[src/rtl/mdu_sequencer.sv]
// Multi-cycle multiply/divide sequencer owning the MIPS HI/LO registers.
// Optional `MDU_DIV0_FLAG_EN adds a div0 pulse for divide-by-zero completions.
module mdu_sequencer #(
  parameter int unsigned DIV_CYCLES = 32
) (
  input  logic        clk,
  input  logic        rst,
  input  logic        start,
  input  logic [2:0]  op,
  input  logic [31:0] a,
  input  logic [31:0] b,
  input  logic        flush,
  output logic        busy,
  output logic        done,
  output logic [31:0] hi,
  output logic [31:0] lo
`ifdef MDU_DIV0_FLAG_EN
  ,
  output logic        div0
`endif
);

  typedef enum logic [1:0] {StIdle, StMul, StDiv, StFix} state_e;

  localparam logic [4:0] LastStep = 5'(DIV_CYCLES - 1);

  state_e      state_q, state_d;
  logic [31:0] hi_q, hi_d, lo_q, lo_d;
  logic        done_q, done_d;
  logic [4:0]  cnt_q, cnt_d;
  logic [31:0] opa_q, opa_d, opb_q, opb_d;
  logic        sgn_q, sgn_d;
  logic [31:0] rem_q, rem_d, quo_q, quo_d, dvs_q, dvs_d;
  logic        qneg_q, qneg_d, rneg_q, rneg_d, dz_q, dz_d;

  logic [63:0] mul_a, mul_b, product;
  logic [32:0] shifted, diff;
  logic        sdiv;

  always_comb begin
    mul_a   = {{32{sgn_q & opa_q[31]}}, opa_q};
    mul_b   = {{32{sgn_q & opb_q[31]}}, opb_q};
    product = mul_a * mul_b;
    // Restoring step: shift next dividend bit into the partial remainder, try subtract.
    shifted = {rem_q, quo_q[31]};
    diff    = shifted - {1'b0, dvs_q};
    sdiv    = (op == 3'd2);

    state_d = state_q;
    hi_d    = hi_q;
    lo_d    = lo_q;
    done_d  = 1'b0;
    cnt_d   = cnt_q;
    opa_d   = opa_q;
    opb_d   = opb_q;
    sgn_d   = sgn_q;
    rem_d   = rem_q;
    quo_d   = quo_q;
    dvs_d   = dvs_q;
    qneg_d  = qneg_q;
    rneg_d  = rneg_q;
    dz_d    = dz_q;

    unique case (state_q)
      StIdle: begin
        if (start && !flush) begin
          case (op)
            3'd0, 3'd1: begin
              opa_d   = a;
              opb_d   = b;
              sgn_d   = (op == 3'd0);
              state_d = StMul;
            end
            3'd2, 3'd3: begin
              opa_d   = a;
              dz_d    = (b == 32'd0);
              quo_d   = (sdiv && a[31]) ? -a : a;
              dvs_d   = (sdiv && b[31]) ? -b : b;
              rem_d   = 32'd0;
              qneg_d  = sdiv & (a[31] ^ b[31]);
              rneg_d  = sdiv & a[31];
              cnt_d   = 5'd0;
              state_d = StDiv;
            end
            3'd4:    hi_d = a;
            3'd5:    lo_d = a;
            default: ;
          endcase
        end
      end
      StMul: begin
        {hi_d, lo_d} = product;
        done_d       = 1'b1;
        state_d      = StIdle;
      end
      StDiv: begin
        if (!diff[32]) begin
          rem_d = diff[31:0];
          quo_d = {quo_q[30:0], 1'b1};
        end else begin
          rem_d = shifted[31:0];
          quo_d = {quo_q[30:0], 1'b0};
        end
        cnt_d = cnt_q + 5'd1;
        if (cnt_q == LastStep) state_d = StFix;
      end
      StFix: begin
        if (dz_q) begin
          hi_d = opa_q;
          lo_d = 32'hFFFF_FFFF;
        end else begin
          hi_d = rneg_q ? -rem_q : rem_q;
          lo_d = qneg_q ? -quo_q : quo_q;
        end
        done_d  = 1'b1;
        state_d = StIdle;
      end
      default: state_d = StIdle;
    endcase

    if (flush && state_q != StIdle) begin
      state_d = StIdle;
      hi_d    = hi_q;
      lo_d    = lo_q;
      done_d  = 1'b0;
      cnt_d   = 5'd0;
    end
  end

  always_ff @(posedge clk) begin
    if (rst) begin
      state_q <= StIdle;
      hi_q    <= 32'd0;
      lo_q    <= 32'd0;
      done_q  <= 1'b0;
      cnt_q   <= 5'd0;
      opa_q   <= 32'd0;
      opb_q   <= 32'd0;
      sgn_q   <= 1'b0;
      rem_q   <= 32'd0;
      quo_q   <= 32'd0;
      dvs_q   <= 32'd0;
      qneg_q  <= 1'b0;
      rneg_q  <= 1'b0;
      dz_q    <= 1'b0;
    end else begin
      state_q <= state_d;
      hi_q    <= hi_d;
      lo_q    <= lo_d;
      done_q  <= done_d;
      cnt_q   <= cnt_d;
      opa_q   <= opa_d;
      opb_q   <= opb_d;
      sgn_q   <= sgn_d;
      rem_q   <= rem_d;
      quo_q   <= quo_d;
      dvs_q   <= dvs_d;
      qneg_q  <= qneg_d;
      rneg_q  <= rneg_d;
      dz_q    <= dz_d;
    end
  end

  assign busy = (state_q != StIdle);
  assign done = done_q;
  assign hi   = hi_q;
  assign lo   = lo_q;

`ifdef MDU_DIV0_FLAG_EN
  logic div0_q;

  always_ff @(posedge clk) begin
    if (rst) div0_q <= 1'b0;
    else     div0_q <= (state_q == StFix) && dz_q && !flush;
  end

  assign div0 = div0_q;
`endif

endmodule
[config.mk]
export PLATFORM = ihp-sg13g2
export DESIGN_NAME = mdu_sequencer
export DESIGN_NICKNAME = d
export VERILOG_FILES = /design/src/rtl/mdu_sequencer.sv
export SDC_FILE = /design/constraint.sdc
export NUM_CORES = 2
export LEC_CHECK = 0
export BUFFER_PORTS_ARGS = -buffer_cell sg13g2_buf_2
export CORE_MARGIN = 20
export CORE_UTILIZATION = 60
export DETAILED_ROUTE_END_ITERATION = 8
export PLACE_DENSITY = 0.85
export SETUP_SLACK_MARGIN = 0.05
export SYNTH_ARGS = -nofsm -noshare
export SYNTH_HDL_FRONTEND = slang
export SYNTH_SLANG_ARGS = --single-unit
[constraint.sdc]
create_clock -name clk -period 11.65 [get_ports clk]
set_input_delay 2.9125 -clock clk [delete_from_list [all_inputs] [get_ports clk]]
set_output_delay 2.9125 -clock clk [all_outputs]
set_load 0.01 [all_outputs]
==> flow_metrics.py <==
metrics = {
    "place": {
        "post_dp_cell_area_sq_um": 121500,
        "hpwlAfterDp_um": 256500,
        "place_congestion": 0.5878,
        "port_buffers": 136,
    },
    "power_and_ir_drop": {
        "pwr_density_cell_nw_per_um2": 19.00,
        "leakage_nw": 6184,
        "vdd_drop_max_v": 0.002575,
    },
    "clocking": {
        "cts_setup_buffers": 0,
        "cts_made_buffers": 39,
        "path_clk_slew_ns": 0.03,
        "cts.sinks": 236,
        "cts_buffer_depth": 3,
        "ctsHoldBuffers": 0,
        "root_buffer": "buf_16",
        "cts_resized": 0,
        "htreeDepth": 3,
        "cts_tree": "done",
        "insertion_delay_ns": 0.26,
    },
    "final_layout": {
        "finish.instance_area_sq_um": 123300,
        "drive_above_1_share_pct": 2.116,
        "antennaDiodeCount": 0,
        "area_growth_pct": -4.517,
        "nNetsFinal": 11460,
    },
    "synthesis": {
        "synth-main-ff-cell": "dfrbpq_1",
        "synth_area_leaders": "xnor2_1, nand2_1, dfrbpq_1, o21ai_1, xor2_1",
        "synth.avg_cell_area_sq_um": 11.09,
        "synth_comb_area_leader": "simple AND/OR/NAND/NOR gates",
        "synth_compound_area_share_pct": 19.72,
        "synth_cells": 11650,
        "syn_area_sq_um": 129200,
        "synth_top_area_share_pct": 20.45,
        "yosysTopAreaCell": "xnor2_1",
        "ys_types": 42,
        "synth_warnings": 1,
        "ys_seq_elements": 236,
        "muxShareOfSynthArea_pct": 0.4495,
        "synthXorXnorAreaFrac_pct": 27.13,
        "synth_simple_gate_area_share_pct": 30.08,
        "ys_seq_area_share_pct": 8.951,
    },
    "detailed_routing": {
        "dr.max_layer_used": "Metal5",
        "ant_nets": 0,
        "dr_wl_metal4_um": 32020,
        "drc": 0,
        "metal3_length_um": 130400,
        "avgRoutedWirePerCell_um": 26.34,
        "wl_metal2_um": 135800,
        "drtPass1Iterations": 5,
        "vias": 76510,
        "drt_iter0_drc": 6245,
        "viasPerCell": 6.719,
        "wl_um": 299900,
    },
    "timing": {
        "fin_crit_sh_pct": 63.33,
        "drv_fanout": 0,
        "fin_skew_ns": 0.007086,
        "finalHoldViolCount": 0,
        "fmax_mhz": 135.5,
        "slew_headroom_pct": 71.07,
        "setup-violations-final": 0,
        "tns_ns": 0,
        "timing.final.crit_period_ns": 7.377,
        "worstMarginPinSlew_ns": 0.7253,
        "grt_setup_unrepaired": "no",
        "drv_slew": 0,
    },
    "setup_path": {
        "worstPathRequired_ns": 11.79,
        "worst_path_max_delay_cell": "a221oi_1",
        "path_common_cell": "xnor2_1",
        "end_kind": "flip-flop",
        "crit_arrival_ns": 7.51,
        "start_kind": "flip-flop",
        "worstPathMaxFanout": 8,
        "max_stage_delay_ns": 0.32,
        "path_class": "flip-flop to flip-flop",
    },
    "grt": {
        "first_global_vias": 68320,
        "grt_first_pass_wirelength_um": 456500,
        "overflow": 0,
        "antenna_found_initial": 0,
        "gr-usage-all-layers_pct": 14.56,
        "grt_max_degree": 9,
    },
    "floorplan": {
        "die_h_um": 504.0,
        "row_count": 122,
        "tapCellCount": 0,
        "core_region_area_sq_um": 213800,
        "die_w_um": 504.0,
        "ios": 137,
        "initial_core_util_pct": 60.41,
        "die_area_sq_um": 254000,
    },
    "status": {
        "status": "complete, no violations",
    },
    "hold_path": {
        "hp-class": "flip-flop to flip-flop",
    },
    "job": {
        "cap_violations": 0,
    },
}
-- kinds of logic after synthesis --
group | count (synthesis)
AND/OR/NAND/NOR | 4678
AO/OA/AOI/OAI | 2588
XOR/XNOR | 2414
buffers and inverters | 1703
flip-flops | 236
multiplexers | 32
other | 1
-- per-stage QoR --
| stage | setup WS (ns) | instances | util, % | hold slack (ns) | total power [mW] |
|---|---|---|---|---|---|
| 2_1_floorplan | 5.837 | 11890 | - | 0.2857 | 1.486 |
| 3_3_place_gp | 4.835 | 11350 | 56.81 | 0.2838 | 1.539 |
| 3_5_place_dp | 4.464 | 11350 | 56.81 | 0.2886 | 1.552 |
| 4_1_cts | 4.405 | 11390 | 57.68 | 0.2993 | 2.318 |
| 5_1_grt | 3.783 | 11390 | 57.68 | 0.3065 | 2.395 |
| 6_report | 4.273 | 11390 | 57.68 | 0.2967 | 2.343 |
-- area by class of cell --
class / count / area, sq um
sequential: 236 / 11560
tie: 236 / 1713
clock buffer: 41 / 1860
fill: 12270 / 90490
timing repair buffer: 920 / 6924
inverter: 241 / 1312
multi-input combinational: 9712 / 99960
clock inverter: 1 / 10.89
-- synth_stat cells (18+ instances only) --
cell type	count
o21ai_1	1164
xor2_1	594
nor2_1	786
a21oi_2	18
nand2_2	23
buf_1	915
nor2b_1	177
and3_1	62
a21oi_1	771
a221oi_1	80
nor4_1	18
a22oi_1	299
xnor2_1	1820
or3_1	85
buf_4	124
a21o_1	255
mux2_1	32
buf_8	232
nand2b_1	266
buf_2	172
nor3_1	166
inv_1	241
dfrbpq_1	236
buf_16	19
and2_1	297
and4_1	27
or2_1	233
nand3_1	225
nand2_1	2012
nand3b_1	32
nand4_1	238
-- path summary, 6_finish.rpt --
path / startpoint / end / slack, ns / cells after the start
hold / removal: lo[27]$_SDFFE_PP0P_ / lo[27]$_SDFFE_PP0P_ / 0.30 / 2
setup / recovery: opa_q[6]$_SDFFE_PP0P_ / hi[31]$_SDFFE_PP0P_ / 4.27 / 39
setup reg to reg: opa_q[6]$_SDFFE_PP0P_ / hi[31]$_SDFFE_PP0P_ / 4.27 / 39
hold reg to reg: lo[27]$_SDFFE_PP0P_ / lo[27]$_SDFFE_PP0P_ / 0.30 / 2
-- routing by layer --
metal	global-route usage, %	up-vias
Metal1	-	37200
Metal2	34.61	34290
Metal3	23.11	4861
Metal4	1.588	160
Metal5	0.1161	-
-- state kept, by name (all words and copies together) (netlist names) --
register  cells
dvs_q        32
hi           32
lo           32
opa_q        32
opb_q        32
quo_q        32
rem_q        32
cnt_q         5
state_q       2
done          1
dz_q          1
qneg_q        1
rneg_q        1
sgn_q         1
-- power breakdown --
part,internal [mW],switching [mW]
combinational,0.135,0.284
clock,0.513,0.264
sequential,1.12,0.0183
total,1.77,0.566
-- worst max-delay path: cells and delay by family, from the launching register on --
kind	cells	cell delay, ns
muxes	1	0.23
AOI/OAI and AO/OA	13	2.15
buffers and inverters	7	1.39
DFF	1	0.25
and+or+nand+nor	6	0.83
xor gates and xnor gates	12	2.39
-- placed cells by master (no fill, tap or decap), types with 2 or more instances in the layout --
cell,instances
nor2_2,5
and3_2,2
nand3_1,225
a21o_1,255
buf_1,784
buf_2,136
and4_1,27
mux2_1,32
and3_1,62
and2_1,297
dfrbpq_1,236
or2_1,233
nand2_2,23
tiehi,236
nand4_1,238
o21ai_1,1164
xor2_1,594
nor4_1,18
a21oi_2,18
or4_1,10
nand2b_1,266
nand3b_1,32
buf_16,41
a22oi_1,299
a221oi_1,80
inv_1,241
nand2_1,2012
nor2_1,786
a21oi_1,771
xnor2_1,1820
nor2b_1,177
nor4_2,6
or3_1,85
nor3_2,4
nor3_1,166
Note: power is estimated with default switching activity, not from simulation.
